## config.mk

```make
export PLATFORM = asap7
export DESIGN_NAME = instruction_fetch_unit_flat
export DESIGN_NICKNAME = d
export VERILOG_FILES = /design/src/rtl/instruction_fetch_unit_pkg.sv /design/src/rtl/instruction_fetch_unit_if.sv /design/src/rtl/instruction_fetch_unit_fetch_skid_buffer.sv /design/src/rtl/instruction_fetch_unit.sv /design/src/flat_wrapper.sv
export SDC_FILE = /design/constraint.sdc
export NUM_CORES = 1
export LEC_CHECK = 0
export BUFFER_PORTS_ARGS = -buffer_cell BUFx2_ASAP7_75t_R
export CORE_MARGIN = 1.5
export CORE_UTILIZATION = 50
export CORNER = TC
export CTS_CLUSTER_DIAMETER = 8
export CTS_CLUSTER_SIZE = 12
export DETAILED_ROUTE_END_ITERATION = 12
export GPL_TIMING_DRIVEN = 0
export PLACE_DENSITY = 0.73
export SLEW_MARGIN = 20
export SYNTH_ARGS = -nofsm -noshare
export SYNTH_HDL_FRONTEND = slang
export SYNTH_SLANG_ARGS = --single-unit
```

## constraint.sdc

```tcl
# times in ps, capacitances in fF
create_clock -name Clock -period 410 [get_ports Clock]
set_clock_uncertainty 20 [all_clocks]
set_input_delay 123 -clock Clock [delete_from_list [all_inputs] [get_ports Clock]]
set_output_delay 123 -clock Clock [all_outputs]
set_load 2 [all_outputs]
```

## src/rtl/instruction_fetch_unit_pkg.sv

```systemverilog
// Shared definitions for the fetch stage and its neighbours.
// NOP_OPCODE / NOP_WORD are also used by the decoder to recognise bubbles.
package instruction_fetch_unit_pkg;

  localparam logic [5:0]  NOP_OPCODE      = 6'b111111;
  localparam logic [31:0] NOP_WORD        = {26'd0, NOP_OPCODE};
  localparam int          PC_STEP_DEFAULT = 4;

  typedef enum logic [1:0] {
    S_RESET = 2'd0,
    S_FETCH = 2'd1,
    S_HOLD  = 2'd2
  } fetch_state_t;

endpackage

```

## src/rtl/instruction_fetch_unit_if.sv

```systemverilog
// Instruction memory read bus between the fetch unit (master) and the
// instruction memory (slave).
//
// Handshake: the master raises Mem_Req with Mem_Addr and holds both stable
// until a cycle in which Mem_Ready=1; that cycle completes the transfer and
// Mem_Rdata is valid in it. Mem_Ready while Mem_Req=0 carries no meaning and
// is ignored by the master.
//
// Signals:
//   Mem_Req   master->slave  read request
//   Mem_Addr  master->slave  byte address of the word
//   Mem_Ready slave->master  completes the handshake
//   Mem_Rdata slave->master  32-bit instruction word
interface instruction_fetch_unit_if #(
  parameter int ADDR_WIDTH = 32
);
  logic                  Mem_Req;
  logic [ADDR_WIDTH-1:0] Mem_Addr;
  logic                  Mem_Ready;
  logic [31:0]           Mem_Rdata;

  modport master (
    output Mem_Req,
    output Mem_Addr,
    input  Mem_Ready,
    input  Mem_Rdata
  );

  modport slave (
    input  Mem_Req,
    input  Mem_Addr,
    output Mem_Ready,
    output Mem_Rdata
  );
endinterface

```

## src/rtl/instruction_fetch_unit_fetch_skid_buffer.sv

```systemverilog
// One-entry skid register holding a fetched word and its PC while the
// decoder is stalled.
// Ports:
//   clk, rst_n         clock, synchronous active-low reset
//   load, clear        capture data/addr, or drop the held entry
//   data, addr         word and PC to capture
//   held_word, held_pc held entry
//   full               an entry is held
module fetch_skid_buffer
  import instruction_fetch_unit_pkg::*;
#(
  parameter int ADDR_WIDTH = 32
) (
  input  logic                  clk,
  input  logic                  rst_n,
  input  logic                  load,
  input  logic                  clear,
  input  logic [31:0]           data,
  input  logic [ADDR_WIDTH-1:0] addr,
  output logic [31:0]           held_word,
  output logic [ADDR_WIDTH-1:0] held_pc,
  output logic                  full
);

  always_ff @(posedge clk) begin
    if (!rst_n) begin
      held_word <= NOP_WORD;
      held_pc   <= '0;
      full      <= 1'b0;
    end else if (load) begin
      held_word <= data;
      held_pc   <= addr;
      full      <= 1'b1;
    end else if (clear) begin
      held_word <= NOP_WORD;
      full      <= 1'b0;
    end
  end

endmodule

```

## src/rtl/instruction_fetch_unit.sv

```systemverilog
// Fetch stage: owns the PC, reads instruction memory through the mem bus and
// presents one word per cycle to the decoder. A one-entry skid absorbs a word
// that returns while the decoder is stalled; branches redirect the PC, and a
// branch arriving mid-handshake is remembered (squash) until the outstanding
// read completes, whose data is then thrown away.
// Ports:
//   Clock, Reset_N      clock, synchronous active-low reset
//   Stall               decoder cannot take a new word
//   Branch_Taken/Target one-cycle redirect; target bits [1:0] ignored
//   mem                 instruction memory bus (master side)
//   Instruction         word to decoder, NOP_WORD when not valid
//   Instruction_Valid   Instruction is a real fetched word
//   PC_Out              address of the word on Instruction
//   Fetch_Busy          memory read outstanding
//   Fetch_State         current FSM state (debug)
module instruction_fetch_unit
  import instruction_fetch_unit_pkg::*;
#(
  parameter int                    ADDR_WIDTH = 32,
  parameter logic [ADDR_WIDTH-1:0] RESET_PC   = '0,
  parameter int                    PC_STEP    = PC_STEP_DEFAULT
) (
  input  logic                      Clock,
  input  logic                      Reset_N,
  input  logic                      Stall,
  input  logic                      Branch_Taken,
  input  logic [ADDR_WIDTH-1:0]     Branch_Target,
  instruction_fetch_unit_if.master  mem,
  output logic [31:0]               Instruction,
  output logic                      Instruction_Valid,
  output logic [ADDR_WIDTH-1:0]     PC_Out,
  output logic                      Fetch_Busy,
  output fetch_state_t              Fetch_State
);

  localparam logic [ADDR_WIDTH-1:0] STEP       = ADDR_WIDTH'(PC_STEP);
  localparam logic [ADDR_WIDTH-1:0] ALIGN_MASK = {{(ADDR_WIDTH-2){1'b1}}, 2'b00};

  fetch_state_t          state;
  logic [ADDR_WIDTH-1:0] pc;
  logic                  squash;
  logic [ADDR_WIDTH-1:0] squash_target;
  logic [ADDR_WIDTH-1:0] target;

  logic                  skid_load;
  logic                  skid_clear;
  logic [31:0]           skid_word;
  logic [ADDR_WIDTH-1:0] skid_pc;
  logic                  skid_full;

  assign target = Branch_Target & ALIGN_MASK;

  // Request is a pure decode of the registered state, so Mem_Addr (= pc)
  // cannot move until the state machine sees Mem_Ready.
  assign mem.Mem_Req  = (state == S_FETCH);
  assign mem.Mem_Addr = pc;
  assign Fetch_Busy   = (state == S_FETCH);
  assign Fetch_State  = state;

  always_comb begin
    skid_load  = 1'b0;
    skid_clear = 1'b0;
    if (state == S_FETCH && mem.Mem_Ready && !Branch_Taken && !squash && Stall)
      skid_load = 1'b1;
    if (state == S_HOLD && (Branch_Taken || !Stall))
      skid_clear = 1'b1;
  end

  fetch_skid_buffer #(
    .ADDR_WIDTH (ADDR_WIDTH)
  ) u_skid (
    .clk       (Clock),
    .rst_n     (Reset_N),
    .load      (skid_load),
    .clear     (skid_clear),
    .data      (mem.Mem_Rdata),
    .addr      (pc),
    .held_word (skid_word),
    .held_pc   (skid_pc),
    .full      (skid_full)
  );

  always_ff @(posedge Clock) begin
    if (!Reset_N) begin
      state             <= S_RESET;
      pc                <= RESET_PC;
      squash            <= 1'b0;
      squash_target     <= RESET_PC;
      Instruction       <= NOP_WORD;
      Instruction_Valid <= 1'b0;
      PC_Out            <= RESET_PC;
    end else begin
      case (state)
        S_RESET: state <= S_FETCH;

        S_FETCH: begin
          if (Branch_Taken) begin
            Instruction       <= NOP_WORD;
            Instruction_Valid <= 1'b0;
            if (mem.Mem_Ready) begin
              pc     <= target;
              squash <= 1'b0;
            end else begin
              // Address must stay put until the read completes.
              squash        <= 1'b1;
              squash_target <= target;
            end
          end else if (mem.Mem_Ready) begin
            if (squash) begin
              // Stale data from before the redirect.
              squash <= 1'b0;
              pc     <= squash_target;
              if (!Stall) begin
                Instruction       <= NOP_WORD;
                Instruction_Valid <= 1'b0;
              end
            end else if (Stall) begin
              state <= S_HOLD;
            end else begin
              Instruction       <= mem.Mem_Rdata;
              Instruction_Valid <= 1'b1;
              PC_Out            <= pc;
              pc                <= pc + STEP;
            end
          end else if (!Stall) begin
            // Decoder consumed the previous word and nothing new arrived.
            Instruction       <= NOP_WORD;
            Instruction_Valid <= 1'b0;
          end
        end

        S_HOLD: begin
          if (Branch_Taken) begin
            pc                <= target;
            Instruction       <= NOP_WORD;
            Instruction_Valid <= 1'b0;
            state             <= S_FETCH;
          end else if (!Stall) begin
            if (skid_full) begin
              Instruction       <= skid_word;
              PC_Out            <= skid_pc;
              Instruction_Valid <= 1'b1;
              pc                <= pc + STEP;
            end else begin
              Instruction       <= NOP_WORD;
              Instruction_Valid <= 1'b0;
            end
            state <= S_FETCH;
          end
        end

        default: state <= S_RESET;
      endcase
    end
  end

endmodule

```

## src/flat_wrapper.sv

```systemverilog
// flat-port wrapper written by rule: the top's interface ports become plain ports
module instruction_fetch_unit_flat import instruction_fetch_unit_pkg::*;
#(
  parameter int                    ADDR_WIDTH = 32,
  parameter logic [ADDR_WIDTH-1:0] RESET_PC   = '0,
  parameter int                    PC_STEP    = PC_STEP_DEFAULT
)
  (Clock, Reset_N, Stall, Branch_Taken, Branch_Target, Instruction, Instruction_Valid, PC_Out, Fetch_Busy, Fetch_State, mem_Mem_Req, mem_Mem_Addr, mem_Mem_Ready, mem_Mem_Rdata);
  instruction_fetch_unit_if #(.ADDR_WIDTH(ADDR_WIDTH)) mem_i ();
  input  logic Clock;
  input  logic Reset_N;
  input  logic Stall;
  input  logic Branch_Taken;
  input  logic [ADDR_WIDTH-1:0] Branch_Target;
  output logic [31:0] Instruction;
  output logic Instruction_Valid;
  output logic [ADDR_WIDTH-1:0] PC_Out;
  output logic Fetch_Busy;
  output fetch_state_t Fetch_State;
  output wire logic [$bits(mem_i.Mem_Req)-1:0] mem_Mem_Req;
  output wire logic [$bits(mem_i.Mem_Addr)-1:0] mem_Mem_Addr;
  input wire logic [$bits(mem_i.Mem_Ready)-1:0] mem_Mem_Ready;
  input wire logic [$bits(mem_i.Mem_Rdata)-1:0] mem_Mem_Rdata;
  assign mem_Mem_Req = mem_i.Mem_Req;
  assign mem_Mem_Addr = mem_i.Mem_Addr;
  assign mem_i.Mem_Ready = mem_Mem_Ready;
  assign mem_i.Mem_Rdata = mem_Mem_Rdata;
  instruction_fetch_unit #(.ADDR_WIDTH(ADDR_WIDTH), .RESET_PC(RESET_PC), .PC_STEP(PC_STEP)) u_core (.Clock(Clock), .Reset_N(Reset_N), .Stall(Stall), .Branch_Taken(Branch_Taken), .Branch_Target(Branch_Target), .mem(mem_i), .Instruction(Instruction), .Instruction_Valid(Instruction_Valid), .PC_Out(PC_Out), .Fetch_Busy(Fetch_Busy), .Fetch_State(Fetch_State));
endmodule
```

## asap7_excerpts/config.mk

```make
# Some lines of asap7/config.mk
# A value set with ?= is a default, which the design's own settings replace.
export DONT_USE_CELLS          = *x1p*_ASAP7* *xp*_ASAP7*
export DONT_USE_CELLS          += SDF* ICG*
export PLACE_DENSITY ?= 0.60
export MIN_ROUTING_LAYER       ?= M2
export MIN_CLK_ROUTING_LAYER   ?= M4
export MAX_ROUTING_LAYER       ?= M7
```

## asap7_excerpts/tech.lef

```lef
# Some lines of asap7/lef/asap7_tech_1x_201209.lef
LAYER M1
  TYPE ROUTING ;
  DIRECTION VERTICAL ;
  PITCH 0.036 ;
  WIDTH 0.018 ;
END M1
LAYER M2
  TYPE ROUTING ;
  DIRECTION HORIZONTAL ;
  WIDTH 0.018 ;
  PITCH 0.045 0.036 ;
END M2
LAYER M3
  TYPE ROUTING ;
  DIRECTION VERTICAL ;
  PITCH 0.036 ;
  WIDTH 0.018 ;
END M3
LAYER M4
  TYPE ROUTING ;
  DIRECTION HORIZONTAL ;
  PITCH 0.048 ;
  WIDTH 0.024 ;
END M4
LAYER M5
  TYPE ROUTING ;
  DIRECTION VERTICAL ;
  PITCH 0.048 ;
  WIDTH 0.024 ;
END M5
LAYER M6
  TYPE ROUTING ;
  DIRECTION HORIZONTAL ;
  PITCH 0.064 ;
  WIDTH 0.032 ;
END M6
LAYER M7
  TYPE ROUTING ;
  DIRECTION VERTICAL ;
  PITCH 0.064 ;
  WIDTH 0.032 ;
  TYPE ROUTING ;
  DIRECTION VERTICAL ;
END M7
# Some lines of asap7/lef/asap7sc7p5t_28_R_1x_220121a.lef
SITE asap7sc7p5t
  CLASS CORE ;
  SIZE 0.054 BY 0.270 ;
END asap7sc7p5t
```

## asap7_excerpts/setRC.tcl

```tcl
# Some lines of asap7/setRC.tcl
# Resistance in kohm and capacitance in fF, per um of wire. Final timing uses extracted values instead.
set_layer_rc -layer M2 -resistance 4.62311E-02 -capacitance 1.84542E-01
set_layer_rc -layer M3 -resistance 3.63251E-02 -capacitance 1.53955E-01
set_layer_rc -layer M4 -resistance 2.03083E-02 -capacitance 1.89434E-01
set_layer_rc -layer M5 -resistance 1.93005E-02 -capacitance 1.71593E-01
set_layer_rc -layer M6 -resistance 1.18619E-02 -capacitance 1.76146E-01
set_layer_rc -layer M7 -resistance 1.25311E-02 -capacitance 1.47030E-01
set_wire_rc -signal -resistance 3.23151E-02 -capacitance 1.73323E-01
set_wire_rc -clock -resistance 5.13971E-02 -capacitance 1.44549E-01
```

## asap7_excerpts/cells.lib

```liberty
/* An excerpt, not the whole library; the values are those that the flow read. Cells: for some kinds
   of gate, the type with the most total area after synthesis of the first run. Some cells of the
   worst setup path after synthesis of the first run are included. Delay tables are given for some
   arcs of that path, cut to the rows and columns near its slews and loads. Where several tables fit
   an arc's edges, the slowest sets its delay; tables that set no delay on this path are left out.
   The other tables are samples, cut to their first index points. All files have the units and
   conditions of the first. Other cells, attributes and tables are omitted. */
/* asap7/lib/NLDM/asap7sc7p5t_INVBUF_RVT_TT_nldm_220122.lib.gz */
library (asap7sc7p5t_INVBUF_RVT_TT_nldm_211120) {
  delay_model : table_lookup;
  capacitive_load_unit (1,ff);
  leakage_power_unit : "1pW";
  time_unit : "1ps";
  voltage_unit : "1V";
  input_threshold_pct_fall : 50;
  input_threshold_pct_rise : 50;
  nom_temperature : 25;
  nom_voltage : 0.7;
  output_threshold_pct_fall : 50;
  output_threshold_pct_rise : 50;
  slew_lower_threshold_pct_fall : 10;
  slew_lower_threshold_pct_rise : 10;
  slew_upper_threshold_pct_fall : 90;
  slew_upper_threshold_pct_rise : 90;
  operating_conditions (PVT_0P7V_25C) {
    process : 1;
    temperature : 25;
    voltage : 0.7;
  }
  lu_table_template (delay_template_7x7_x1) {
    variable_1 : input_net_transition;
    variable_2 : total_output_net_capacitance;
  }
  cell (BUFx2_ASAP7_75t_R) {
    area : 0.0729;
    leakage_power () {
      value : 136.426;
    }
    pin (Y) {
      direction : output;
      function : "A";
      max_capacitance : 92.16;
      timing () {
        related_pin : "A";
        timing_sense : positive_unate;
        timing_type : combinational;
        cell_fall (delay_template_7x7_x1) {
          index_1 ("5, 10, 20, 40");
          index_2 ("5.76, 11.52");
          values ( \
            "26.7805, 36.4587", \
            "28.4881, 38.1668", \
            "32.0155, 41.7962", \
            "38.7057, 48.4234" \
          );
        }
      }
    }
    pin (A) {
      direction : input;
      capacitance : 0.534279;
    }
  }
  cell (INVx1_ASAP7_75t_R) {
    area : 0.04374;
    leakage_power () {
      value : 51.1588;
    }
    pin (Y) {
      direction : output;
      function : "!A";
      max_capacitance : 46.08;
    }
    pin (A) {
      direction : input;
      capacitance : 0.619928;
    }
  }
}
/* asap7/lib/NLDM/asap7sc7p5t_OA_RVT_TT_nldm_211120.lib.gz */
library (asap7sc7p5t_OA_RVT_TT_nldm_211120) {
  lu_table_template (delay_template_7x7_x1) {
    variable_1 : input_net_transition;
    variable_2 : total_output_net_capacitance;
  }
  cell (OA211x2_ASAP7_75t_R) {
    area : 0.11664;
    leakage_power () {
      value : 158.446;
    }
    pin (Y) {
      direction : output;
      function : "(A1 * B * C) + (A2 * B * C)";
      max_capacitance : 92.16;
      timing () {
        related_pin : "B";
        timing_sense : positive_unate;
        timing_type : combinational;
        when : "(A1 * !A2 * C)";
        cell_rise (delay_template_7x7_x1) {
          index_1 ("10, 20");
          index_2 ("1.44, 2.88");
          values ( \
            "28.1596, 32.3016", \
            "30.5514, 34.6914" \
          );
        }
      }
    }
    pin (A1) {
      direction : input;
      capacitance : 0.488092;
    }
    pin (A2) {
      direction : input;
      capacitance : 0.516908;
    }
    pin (B) {
      direction : input;
      capacitance : 0.393812;
    }
    pin (C) {
      direction : input;
      capacitance : 0.404454;
    }
  }
}
/* asap7/lib/NLDM/asap7sc7p5t_SEQ_RVT_TT_nldm_220123.lib */
library (asap7sc7p5t_SEQ_RVT_TT_nldm_220123) {
  power_lut_template (passive_power_template_7x1) {
    variable_1 : input_transition_time;
  }
  cell (DFFHQNx1_ASAP7_75t_R) {
    area : 0.2916;
    leakage_power () {
      value : 229.737;
    }
    pin (QN) {
      direction : output;
      function : "IQN";
      max_capacitance : 46.08;
    }
    pin (CLK) {
      direction : input;
      capacitance : 0.474736;
      internal_power () {
        when : "(!D * !QN)";
        fall_power (passive_power_template_7x1) {
          index_1 ("5, 10");
          values ( \
            "0.573837, 0.570405" \
          );
        }
      }
    }
    pin (D) {
      direction : input;
      capacitance : 0.558822;
    }
    ff (IQN,IQNN) {
      clocked_on : "CLK";
      next_state : "!D";
    }
  }
}
/* asap7/lib/NLDM/asap7sc7p5t_SIMPLE_RVT_TT_nldm_211120.lib.gz */
library (asap7sc7p5t_SIMPLE_RVT_TT_nldm_211120) {
  lu_table_template (delay_template_7x7_x1) {
    variable_1 : input_net_transition;
    variable_2 : total_output_net_capacitance;
  }
  power_lut_template (power_template_7x7_x1) {
    variable_1 : input_transition_time;
    variable_2 : total_output_net_capacitance;
  }
  cell (NAND2x1_ASAP7_75t_R) {
    area : 0.08748;
    leakage_power () {
      value : 91.2355;
    }
    pin (Y) {
      direction : output;
      function : "(!A) + (!B)";
      max_capacitance : 46.08;
      timing () {
        related_pin : "B";
        timing_sense : negative_unate;
        timing_type : combinational;
        cell_rise (delay_template_7x7_x1) {
          index_1 ("20, 40");
          index_2 ("0.72, 1.44, 2.88");
          values ( \
            "13.3084, 16.7799, 22.6515", \
            "17.7759, 22.5123, 29.8862" \
          );
        }
      }
      internal_power () {
        related_pin : "B";
        rise_power (power_template_7x7_x1) {
          index_1 ("5, 10");
          index_2 ("0.72, 1.44");
          values ( \
            "0.193895, 0.201608", \
            "0.186267, 0.19231" \
          );
        }
      }
    }
    pin (A) {
      direction : input;
      capacitance : 0.990183;
    }
    pin (B) {
      direction : input;
      capacitance : 0.990331;
    }
  }
  cell (OR2x2_ASAP7_75t_R) {
    area : 0.08748;
    pin (Y) {
      direction : output;
      function : "(A) + (B)";
      max_capacitance : 92.16;
      timing () {
        related_pin : "B";
        timing_sense : positive_unate;
        timing_type : combinational;
        cell_fall (delay_template_7x7_x1) {
          index_1 ("5, 10, 20");
          index_2 ("1.44, 2.88");
          values ( \
            "22.7402, 26.1801", \
            "24.0987, 27.5225", \
            "27.3217, 30.7461" \
          );
        }
      }
    }
    pin (A) {
      direction : input;
      capacitance : 0.506717;
    }
    pin (B) {
      direction : input;
      capacitance : 0.520764;
    }
  }
  cell (OR4x1_ASAP7_75t_R) {
    area : 0.10206;
    pin (Y) {
      direction : output;
      function : "(A) + (B) + (C) + (D)";
      max_capacitance : 46.08;
      timing () {
        related_pin : "B";
        timing_sense : positive_unate;
        timing_type : combinational;
        cell_fall (delay_template_7x7_x1) {
          index_1 ("20, 40");
          index_2 ("0.72, 1.44");
          values ( \
            "37.5363, 41.6042", \
            "42.1769, 46.2311" \
          );
        }
      }
    }
    pin (A) {
      direction : input;
      capacitance : 0.596175;
    }
    pin (B) {
      direction : input;
      capacitance : 0.551855;
    }
    pin (C) {
      direction : input;
      capacitance : 0.547777;
    }
    pin (D) {
      direction : input;
      capacitance : 0.567232;
    }
  }
}
```

-- Yosys cells after proc, flatten, opt, wreduce, memory -nomap -nowiden
Cells that the tools add are included.
Widths: inputs -> output; s select.
- register bits after elaboration: 195
- input port bits: 69
- output and inout bits: 101
- word-level logic and storage cells: 96
- add/sub/neg operators: 1
- equality and inequality tests: 14
- mux-type cells: 51
- bitwise operators: 1
- reduce and logical (&&, ||, !) cells: 19
- operators with widths (cell ; count):
    $mux 32 ; 25
    $pmux 32 s2 ; 3
    $add 32x3->32 const B ; 1
    $mux 1 ; 15
    $ne 2x2->1 const B ; 7
    $mux 2 ; 6
    $reduce_and 5->1 ; 2
    $reduce_and 8->1 ; 1
    $ne 3x3->1 const B ; 2
    $pmux 2 s3 ; 1
    $reduce_and 3->1 ; 2
    $reduce_bool 2->1 ; 3
    $logic_and 1x1->1 ; 5
    $ne 5x4->1 const B ; 1
    $ne 4x3->1 const B ; 1
    $logic_not 1->1 ; 3
    $eq 2x1->1 const B ; 1
    $eq 2x2->1 const B ; 1
    $logic_not 2->1 ; 1
    $ne 2x1->1 const B ; 1
    $pmux 1 s2 ; 1
    $reduce_and 2->1 ; 1
    $logic_or 1x1->1 ; 1
    $not 1->1 ; 1

-- Longest topological paths before layout
Gate-level depths: netlist of the first run.
- word-level depth: 7
- depth in mapped cells: 10
- depth with buffers taken out: 7

-- Cells and area by module
A second synthesis of the first run with hierarchy kept.
- cell total of the unflattened synthesis: 1220
- area total of the unflattened synthesis: 151.705 um2
- modules (own cells, without submodules) (module ; instances ; cells each ; area an instance (um2) ; seq. area each (um2)):
    instruction_fetch_unit ; 1 ; 928 ; 113.549 ; 37.325
    fetch_skid_buffer ; 1 ; 292 ; 38.156 ; 18.954

-- Least setup slack after synthesis of the first run
No wires, ideal clock.
- kind: in2reg
- from: input port Branch_Taken
- to: register u_core.u_skid.held_pc[7]
- setup time: 20.2 ps
- arrival: 328.7 ps
- required time: 369.8 ps
- setup slack: 41.1 ps
- stages: 7
- path buffers: 3
- path through: BUFx2 OR4x1 OR2x2 BUFx2 BUFx2 NAND2x1 OA211x2
- longest elaborated chain between the ends: 5
- RTL lines (what ; RTL line ; RTL):
    start: declaration ; flat_wrapper.sv:13 ; input logic Branch_Taken;
    $logic_not 1->1 ; instruction_fetch_unit.sv:63 ; if (state == S_FETCH && mem.Mem_Ready && !Branch_Taken && !squash && Stall)
    $logic_and 1x1->1 (3 in a row) ; instruction_fetch_unit.sv:63 ;
    $mux 1 ; instruction_fetch_unit.sv:63 ;
    end signal: assignment ; instruction_fetch_unit_fetch_skid_buffer.sv:32 ; held_pc <= addr;
    end: declaration ; instruction_fetch_unit_fetch_skid_buffer.sv:21 ; output logic [ADDR_WIDTH-1:0] held_pc,
No other way between the ends.
A chain may end at the register's enable or synchronous reset.

-- Worst setup path after layout of the first run
- from: register u_core.state[0], in the netlist u_core.Fetch_State[0]
- to: output port mem_Mem_Req
- longest elaborated chain between the ends: 1
- RTL lines (what ; RTL line ; RTL):
    start: declaration ; instruction_fetch_unit.sv:39 ; fetch_state_t state;
    start signal: assignment ; instruction_fetch_unit.sv:85 ; state <= S_RESET;
    start signal: assignment ; instruction_fetch_unit.sv:94 ; S_RESET: state <= S_FETCH;
    start signal: assignment ; instruction_fetch_unit.sv:118 ; state <= S_HOLD;
    $eq 2x1->1 ; instruction_fetch_unit.sv:55 ; assign mem.Mem_Req = (state == S_FETCH);
    end: declaration ; flat_wrapper.sv:20 ; output wire logic [$bits(mem_i.Mem_Req)-1:0] mem_Mem_Req;
No other way between the ends.

-- Cells and area after synthesis of the first run, for the excerpt's cell types
- cells by type (library cell ; count ; total area (um2)):
    DFFHQNx1 ; 189 ; 55.112
    NAND2x1 ; 148 ; 12.947
    OA211x2 ; 109 ; 12.714
    INVx1 ; 157 ; 6.867
    BUFx2 ; 87 ; 6.342
    OR4x1 ; 10 ; 1.021
    OR2x2 ; 9 ; 0.787
    other types (30) ; 393 ; 43.157
    all cells ; 1102 ; 138.947

-- Worst setup path after synthesis of the first run, arc by arc
No wires, ideal clock.
- kind: in2reg
- arrival at the input port: 123.0 ps
- arc by arc (library cell ; arc ; transitions ; input slew (ps) ; load capacitance (fF) ; cell delay (ps)):
    BUFx2 ; A to Y ; fall to fall ; 0.0 ; 6.25 ; 25.9
    OR4x1 ; B to Y ; fall to fall ; 25.2 ; 1.05 ; 40.6
    OR2x2 ; B to Y ; fall to fall ; 16.6 ; 1.07 ; 25.3
    BUFx2 ; A to Y ; fall to fall ; 10.9 ; 6.72 ; 30.4
    BUFx2 ; A to Y ; fall to fall ; 26.8 ; 9.90 ; 41.3
    NAND2x1 ; B to Y ; fall to rise ; 37.3 ; 0.39 ; 15.1
    OA211x2 ; B to Y ; rise to rise ; 15.7 ; 0.56 ; 27.0
- arrival: 328.7 ps
- required time: 369.8 ps
- setup slack: 41.1 ps

==> metrics, run 1 <==
Cell Int Power just over 900 uW; endpoint class of the critical path primary output; Synth area leader DFFHQNx1; count leader, synth DFFHQNx1; r2r endpoint u_core.mem.Mem_Addr[29]; Die Ht 19.7 um; Cell Area, Placed between 150 and 200 um2; worst hold margin roughly 42 ps; Reg2Reg Launch Point u_core.Fetch_State[1]; setup TNS 0 ps; Worst-Skew Late Latency approximately 87 ps; core area between 200 and 300 um2; Area growth, synth to finish 15.8%; clk sinks between 150 and 200; share of the synthesized area in the top cell type 0.397; max_cap viols 0; final antenna-violating net count 0; Initial Util 0.507; largest cells by area after synthesis DFFHQNx1 (40%), NAND2x1 (9.3%), OA211x2 (9.2%), INVx1 (4.9%), BUFx2 (4.6%); most common flop cell mapped by yosys DFFHQNx1; overall power approximately 1300 uW; H-Tree Depth 4; Worst EP arrival 256 ps; fin area around 160 um2; Sw Ratio 0.264; multi-input logic area between 60 and 70 um2; clock share of power 0.394; number of remaining DRC errors 0; synthesized area roughly 140 um2; fill count 1499; antenna cells 0; fin crit share 0.974; CP Launch Type flip-flop; DRT Pass-1 Iters 4; status complete, no violations; RSZ-0062 raised after global routing false; clk root buf BUFx4; worst vdd ir roughly 3.4 mV; I/O pins 170; gpl congestion between 0.5 and 0.6; Cells after Synth between 1k and 1.5k; Comb pwr share 0.137; vias in the first global route 9434; synth unique cells 37; worst endpoint required time 267 ps; layout cell share with drive strength beyond 1 0.398; Reg2Reg Depth 7; CTS tree done; Post-Place Worst Slack -19.1 ps; setup slack after layout approximately 11 ps; GRT Total Usage 0.0997; Setup CP Type reg -> out; worst hold start mem_Mem_Rdata[4]; # nets final 1356; Final Slew Violations 0; DP HPWL ~2.5 mm; GR Overflow Total 0; Hold/Removal Path Class in -> reg; global-route wire length before repair around 5.0 mm; port bufs approximately 160; highest clock rate 2500 MHz; Syn Area/Cell 0.126 um2; Switch Pwr ~330 uW; Wirelength per Cell around 2.3 um; sequential share of the synthesized area 0.397; reg-to-reg slack, setup around 23 ps; Fin. Hold Viols 0; post-route minimum period 399 ps; top cells by count, synth DFFHQNx1 (189), INVx1 (157), NAND2x1 (148); static leakage 0.152 uW; Async S/R FF share, synth 0; Setup Viol. Count Final 0; wirelength, routed around 3.3 mm; Clk pin slew, worst setup/hold paths around 18 ps; Site Rows about 60; Hold Path Sink u_core.u_skid.held_word[4]; Syn. warnings 1; DR vias/cell approximately 7.5; relative slew slack 0.770; DRT iter0 DRCs between 200 and 300; pin slew with the least headroom to its limit between 70 and 80 ps; CTS Buffer Depth 2; Vias 10.6k; synthesized flop and latch total about 190; Die W roughly 20 um; Inserted Clock Buffers 17; CP Max Fanout 8; sequential power share 0.469; largest net degree at the start of global routing 18; PwrDens a little under 8000 nW/um2; sequential cell area between 50 and 60 um2; full die area 387 um2; Hold Path Stages 3
==> what timing repair did <==
item                                    4_1_cts  5_1_grt
gates resized for setup                       1        2
setup buffers                                 1        0
endpoints found under the setup margin        2        1
pin swaps                                     0        0
hold buffers                                  0        0
==> cells in the final DEF, fill, tap and decap left out, drive strengths merged, types with 9 or more instances in the layout <==
master | synthesis | final
NOR2 | 16 | 16
OR4 | 11 | 11
BUF | 93 | 280
OA21 | 60 | 60
AO221 | 10 | 10
AND2 | 34 | 34
OA211 | 109 | 109
OAI21 | 11 | 11
OAI22 | 31 | 31
AO21 | 25 | 25
AO22 | 37 | 37
OR2 | 9 | 9
AOI21 | 32 | 32
NAND2 | 148 | 148
DFFHQN | 189 | 189
OR3 | 71 | 71
INV | 159 | 166
AND3 | 16 | 16
==> critical path, stage by stage, from the launching register on <==
cell and delay [ps]:
DFFHQNx1 55, BUFx6f 23, INVx2 13, NAND2x2 17
INVx2 17, BUFx2 23, BUFx2 21
==> final cells by class <==
class,instances,share of cell area
multi-input cells,660,0.435
flip-flops and latches,189,0.342
repair buffers,163,0.0739
plain buffers,93,0.0435
inverters,159,0.0434
clock buffers,24,0.0316
well taps,122,0.0221
clock inverters,8,0.00734
tie cells,4,0.00109
==> worst max-delay path by stage <==
stage                                     start                  endpoint  slack [ps]  cells past startpoint
after floorplan                    Branch_Taken  u_core.u_skid.held_pc[7]          41                      7
after global placement             Branch_Taken   u_core.mem.Mem_Addr[29]         -17                      8
final                     u_core.Fetch_State[0]               mem_Mem_Req          11                      6
after detailed placement           Branch_Taken   u_core.mem.Mem_Addr[29]         -19                      8
after CTS                 u_core.Fetch_State[0]               mem_Mem_Req           2                      6
after global routing      u_core.Fetch_State[0]               mem_Mem_Req           1                      6
==> state kept, by name (all words and copies together) (netlist names) <==
register and count:
u_core.Instruction 32, u_core.u_skid.held_word 32, u_core.PC_Out 30, u_core.mem.Mem_Addr 30, u_core.squash_target 30, u_core.u_skid.held_pc 30, u_core.Fetch_State 2, u_core.Instruction_Valid 1
u_core.squash 1, u_core.u_skid.full 1
==> power by group through the flow <==
stage	Sequential, uW	Combinational (uW)	Clock (uW)
floorplan	609	127	0
global placement	611	171	0
detailed placement	611	171	0
CTS	591	172	498
global route	591	181	513
finish	590	173	496
==> routing by layer <==
metal	track usage	vias up	wire length, um
M1	-	4138	-
M2	0.252	5693	1350
M3	0.180	696	1410
M4	0.0289	116	376
M5	0.0277	4	119
M6	0.00175	0	5
M7	0	-	0
==> logic make-up (layout without fill, tap and decap cells) <==
kind of cell	after synthesis	after routing	share of synthesized area
buf+inv	252	447	0.100
flops	189	189	0.397
other cells	1	4	0.000315
compound gates	338	338	0.293
xor+xnor	7	7	0.00818
simple gates	315	315	0.202
==> per-stage QoR <==
stage	utilization	std cells
6_report	0.588	1422
5_1_grt	0.588	1422
4_1_cts	0.587	1422
3_5_place_dp	0.564	1389
3_3_place_gp	0.564	1389
2_1_floorplan	-	1105
Power figures use the tool's default switching activity.
==> inputs of run 2 (changes only) <==
Settings changed: CORE_UTILIZATION 50 to 48, PLACE_DENSITY 0.73 to 0.71.
==> run 2 against run 1 <==
  * Total power grew 1.6%
  * Sequential share of layout area shrank 0.13 points
  * Cell count grew 0.28%
  * Largest cell class unchanged
  * First-iteration DRC count shrank 22%
  * Routed wire length grew 1.6%
  * Final area grew 0.39%
  * Register-to-register slack lost 3 ps
  * Maximum frequency grew 1.2%
  * Combinational power is essentially flat
  * Setup slack gained 4.5 ps
  * Critical path type unchanged
  * Die area grew 3.5%
==> metrics, run 2 (synthesis results as in run 1) <==
status complete, no violations; Setup Viol. Count Final 0; Setup CP Type reg -> out; GR Overflow Total 0; Wirelength per Cell 2.33 um; Clk pin slew, worst setup/hold paths 18 ps; largest net degree at the start of global routing 18; DRT iter0 DRCs ~220; port bufs roughly 160; vias in the first global route about 9.6k; Initial Util 0.490; Die W ~20 um; CP peak stage delay 51 ps; worst vdd ir ~3.6 mV; core area roughly 280 um2; CP Max Fanout 5; WL M4 about 370 um; DRT Pass-1 Iters 4; CTS tree done; global-route wire length before repair 5.12 mm; reg-to-reg slack, setup 20 ps; Post-Place Worst Slack -22.0 ps; number of remaining DRC errors 0; Critical path destination mem_Mem_Req; pin slew with the least headroom to its limit 75.1 ps; r2r endpoint u_core.mem.Mem_Addr[29]; endpoint class of the critical path primary output; Cell Int Power around 950 uW; final antenna-violating net count 0; Layout Utilization 0.569; Inserted Clock Buffers 17; Sw Ratio 0.260; sequential power share 0.462; relative slew slack 0.765; # nets final between 1k and 1.5k; layout cell share with drive strength beyond 1 0.399; most frequent cells in the layout BUFx2 (248), DFFHQNx1 (189), INVx1 (157); clk sinks about 190; Switch Pwr 333 uW; Vias about 11k; max_cap viols 0; worst path cell trace BUFx3 > INVx2 > NAND2x2 > INVx2 > BUFx2 > BUFx2; highest clock rate 2530 MHz; I/O pins 170; gpl congestion between 0.5 and 0.6; clk root buf BUFx4; Worst-Skew Late Latency 89 ps; GRT Total Usage 0.0981; routed length on M2 about 1.4 mm; commonest non-fill, non-tap cell in the layout BUFx2; Reg2Reg Depth 7; setup slack after layout between 15 and 20 ps; RSZ-0062 raised after global routing false; DR vias/cell roughly 7.4; post-route minimum period ~400 ps; Reg2Reg Launch Point u_core.Fetch_State[1]; worst endpoint required time around 270 ps; crit path from u_core.Fetch_State[0]; largest registers u_core.Instruction: 32 flops, u_core.u_skid.held_word: 32 flops; fin crit share 0.963; Worst EP arrival ~250 ps; DR WL M3 between 1 and 1.5 mm; overall power 1280 uW; clock share of power 0.402; Fin. Hold Viols 0; full die area ~400 um2; static leakage between 0.15 and 0.2 uW; Site Rows 62; wirelength, routed roughly 3.3 mm; Post-CTS Hold Buffers 0; Hold/Removal Path Class in -> reg; antenna cells 0; DP HPWL between 2 and 3 mm; Die Ht about 20 um; Critical Path Slowest Stage Cell DFFHQNx1; H-Tree Depth 4; Comb pwr share 0.135; CP Launch Type flip-flop; Area growth, synth to finish 16.3%; Final Slew Violations 0; CTS Buffer Depth 2; PwrDens roughly 7900 nW/um2; worst hold start mem_Mem_Rdata[4]
run 2: cell count changes in the layout (fill, tap and decap cells not counted), sizes merged:
cell	previous run	this run
INV	166	167
CKINVDC	1	2
run 2: how the worst min path moves through the flow:
stage                                       end  slack (ps)  cells past startpoint
finish               u_core.u_skid.held_word[4]          41                      3
floorplan                u_core.mem.Mem_Addr[9]          46                      1
CTS                  u_core.u_skid.held_word[5]          38                      3
global route         u_core.u_skid.held_word[4]          35                      3
global placement    u_core.u_skid.held_word[16]          48                      2
detailed placement  u_core.u_skid.held_word[16]          48                      2
run 2: timing repair:
| item | 4_1_cts | 5_1_grt |
|---|---|---|
| setup buffers | 1 | 2 |
| setup endpoints to repair | 2 | 1 |
| gates resized for setup | 1 | 1 |
run 2: stage by stage:
stage               TNS, ps  hold slack, ps  instance area (um2)  cells
detailed placement     -185            48.1                  155   1391
floorplan                 0            46.0                  139   1105
finish                    0            40.9                  162   1426
CTS                       0            38.2                  161   1424
global route              0            35.0                  162   1426
global placement       -183            47.6                  155   1391
run 2: per-layer routing:
layer	global-route usage	vias to the layer above	part of all wire
M7	0	-	0
M6	0	2	0
M5	0.0286	2	0.038
M4	0.0297	120	0.11
M3	0.179	700	0.44
M2	0.243	5648	0.42
M1	-	4142	-
run 2: critical path, delay by kind of cell (launching register included):
family | cells | cell delay [ps]
AND/OR/NAND/NOR | 1 | 16
flip-flops | 1 | 51
buffers and inverters | 5 | 97
run 2: cell type report:
cell class              instances  area (um2)
fillers                      1555         122
multi-input cells             660        69.9
repair buffers                165        12.1
clock inverters                10        1.40
inverters                     159        6.98
tie cells                       4       0.175
clock buffers                  22        5.32
well taps                     124        3.62
plain buffers                  93        6.94
flip-flops and latches        189        55.1
run 2: power by group through the flow:
stage	Clock, uW	Sequential, uW	Combinational (uW)
2_1_floorplan	0	609	127
3_3_place_gp	0	611	171
3_5_place_dp	0	611	172
4_1_cts	518	591	173
5_1_grt	534	591	182
6_report	515	591	173
==> inputs of run 3 (changes only) <==
--- a/config.mk
+++ b/config.mk
@@ -7,7 +7,7 @@
 export LEC_CHECK = 0
 export BUFFER_PORTS_ARGS = -buffer_cell BUFx2_ASAP7_75t_R
-export CORE_MARGIN = 1.5
 export CORE_UTILIZATION = 48
 export CORNER = TC
+export CTS_BUF_LIST = BUFx2_ASAP7_75t_R
 export CTS_CLUSTER_DIAMETER = 8
 export CTS_CLUSTER_SIZE = 12
==> constraint.sdc (replaced) <==
# times in ps, capacitances in fF
create_clock -name Clock -period 410 [get_ports Clock]
set_clock_uncertainty 20 [all_clocks]
set_input_delay 20.5 -clock Clock [delete_from_list [all_inputs] [get_ports Clock]]
set_output_delay 20.5 -clock Clock [all_outputs]
set_load 2 [all_outputs]
==> run 3 against run 2 <==
  * Hold slack worse by 35 ps
  * Global-route usage is 1.8 points higher
  * Clock power decreased by 47%
  * Sequential cell count unchanged
  * Non-clock buffer count up 355
  * Core utilization grew 7.9 points
  * Sequential share of layout area down 4.2 points
  * Largest cell class unchanged
==> metrics, run 3 (synthesis results as in run 1) <==
Clk pin slew, worst setup/hold paths 52 ps; Vias 12.4k; layout cell share with drive strength beyond 1 0.527; fin area 184 um2; fin crit share 0.966; CP Launch Type flip-flop; global-route wire length before repair approximately 5.5 mm; Area growth, synth to finish 32.5%; DRT iter0 DRCs approximately 240; highest clock rate 2530 MHz; GRT Total Usage 0.116; commonest non-fill, non-tap cell in the layout BUFx2; Die W 19.0 um; max_cap viols 0; Setup CP Type reg -> reg; Fin. Hold Viols 0; post-CTS sizing 0; Worst EP arrival about 460 ps; setup slack after layout about 14 ps; Hold/Removal Path Class in -> reg; status complete, no violations; gpl congestion around 0.58; Final Slew Violations 0; Setup Viol. Count Final 0; pin slew with the least headroom to its limit roughly 86 ps; CP Max Fanout 8; GR Overflow Total 0; number of remaining DRC errors 0; setup TNS 0 ps; relative slew slack 0.733; Post-Place Worst Slack about 37 ps; DR vias/cell 6.98; multi-input logic area ~70 um2; largest net degree at the start of global routing 18; fill count 1445; CTS Buffer Depth 2; core area ~280 um2; post-route minimum period just under 400 ps; clk root buf BUFx2; DRT Pass-1 Iters 6; final antenna-violating net count 0; DP HPWL between 2 and 2.5 mm; largest registers u_core.Instruction: 32 flops, u_core.u_skid.held_word: 32 flops; wirelength, routed 3.67 mm; # nets final 1713; port bufs about 160; clk sinks around 190; static leakage 0.176 uW; Inserted Clock Buffers 17; worst vdd ir 2.90 mV; PwrDens slightly below 6000 nW/um2; vias in the first global route about 11k; Wirelength per Cell about 2 um; sequential cell area between 50 and 60 um2; Die Ht approximately 19 um; Layout Utilization 0.648; RSZ-0062 raised after global routing false; Post-CTS Hold Buffers 286; endpoint class of the critical path flip-flop; Site Rows 62; worst endpoint required time between 400 and 500 ps; CTS tree done; Cell Area, Placed 155 um2; Initial Util 0.490; worst hold margin 5.99 ps; post-CTS setup buffer count 0; I/O pins 170; H-Tree Depth 4; Worst-Skew Late Latency 95 ps; antenna cells 0; full die area between 300 and 400 um2; most frequent cells in the layout BUFx2 (624), DFFHQNx1 (189), INVx1 (157)
==> run 3: worst max-delay path: stages (launching register included) <==
cell      delay [ps]
DFFHQNx1          82
OR5x1             51
BUFx3             26
OR4x1             38
BUFx6f            24
OR5x1             53
OR3x1             31
AO21x1            23
AOI21x1           11
BUFx2             21
==> run 3: final timing paths <==
path                                             start                 endpoint  slack (ps)  cells after the start
worst min register to register   u_core.Instruction[1]    u_core.Instruction[1]          48                      2
worst min-delay path                 mem_Mem_Rdata[31]   u_core.Instruction[31]           6                      8
worst max register to register  u_core.mem.Mem_Addr[4]  u_core.mem.Mem_Addr[22]          14                      9
worst max-delay path            u_core.mem.Mem_Addr[4]  u_core.mem.Mem_Addr[22]          14                      9
==> run 3: stage by stage <==
| stage | power, uW | cells |
|---|---|---|
| final | 1080 | 1781 |
| after global placement | 781 | 1391 |
| after floorplan | 736 | 1105 |
| after global routing | 1110 | 1781 |
| after CTS | 1070 | 1709 |
| after detailed placement | 782 | 1391 |
==> run 3: power by group <==
| group | internal, uW | switching (uW) | total, uW |
|---|---|---|---|
| logic | 117 | 108 | 225 |
| registers | 569 | 16.8 | 586 |
| clock network | 62.9 | 209 | 272 |
==> run 3: cell type report <==
cell class,count,share of cell area
Tie cell,4,0.000951
Sequential cell,189,0.299
Clock buffer,17,0.00673
Buffer,93,0.0376
Multi-Input combinational cell,660,0.380
Timing Repair Buffer,520,0.206
Inverter,159,0.0379
Clock inverter,15,0.0120
Tap cell,124,0.0196
==> run 3: metal layers <==
metal	global-route usage	routed length (um)	up-vias
M7	0	0	-
M6	0	0	0
M5	0.0271	112	2
M4	0.0336	392	124
M3	0.233	1770	829
M2	0.273	1390	6620
M1	-	-	4853
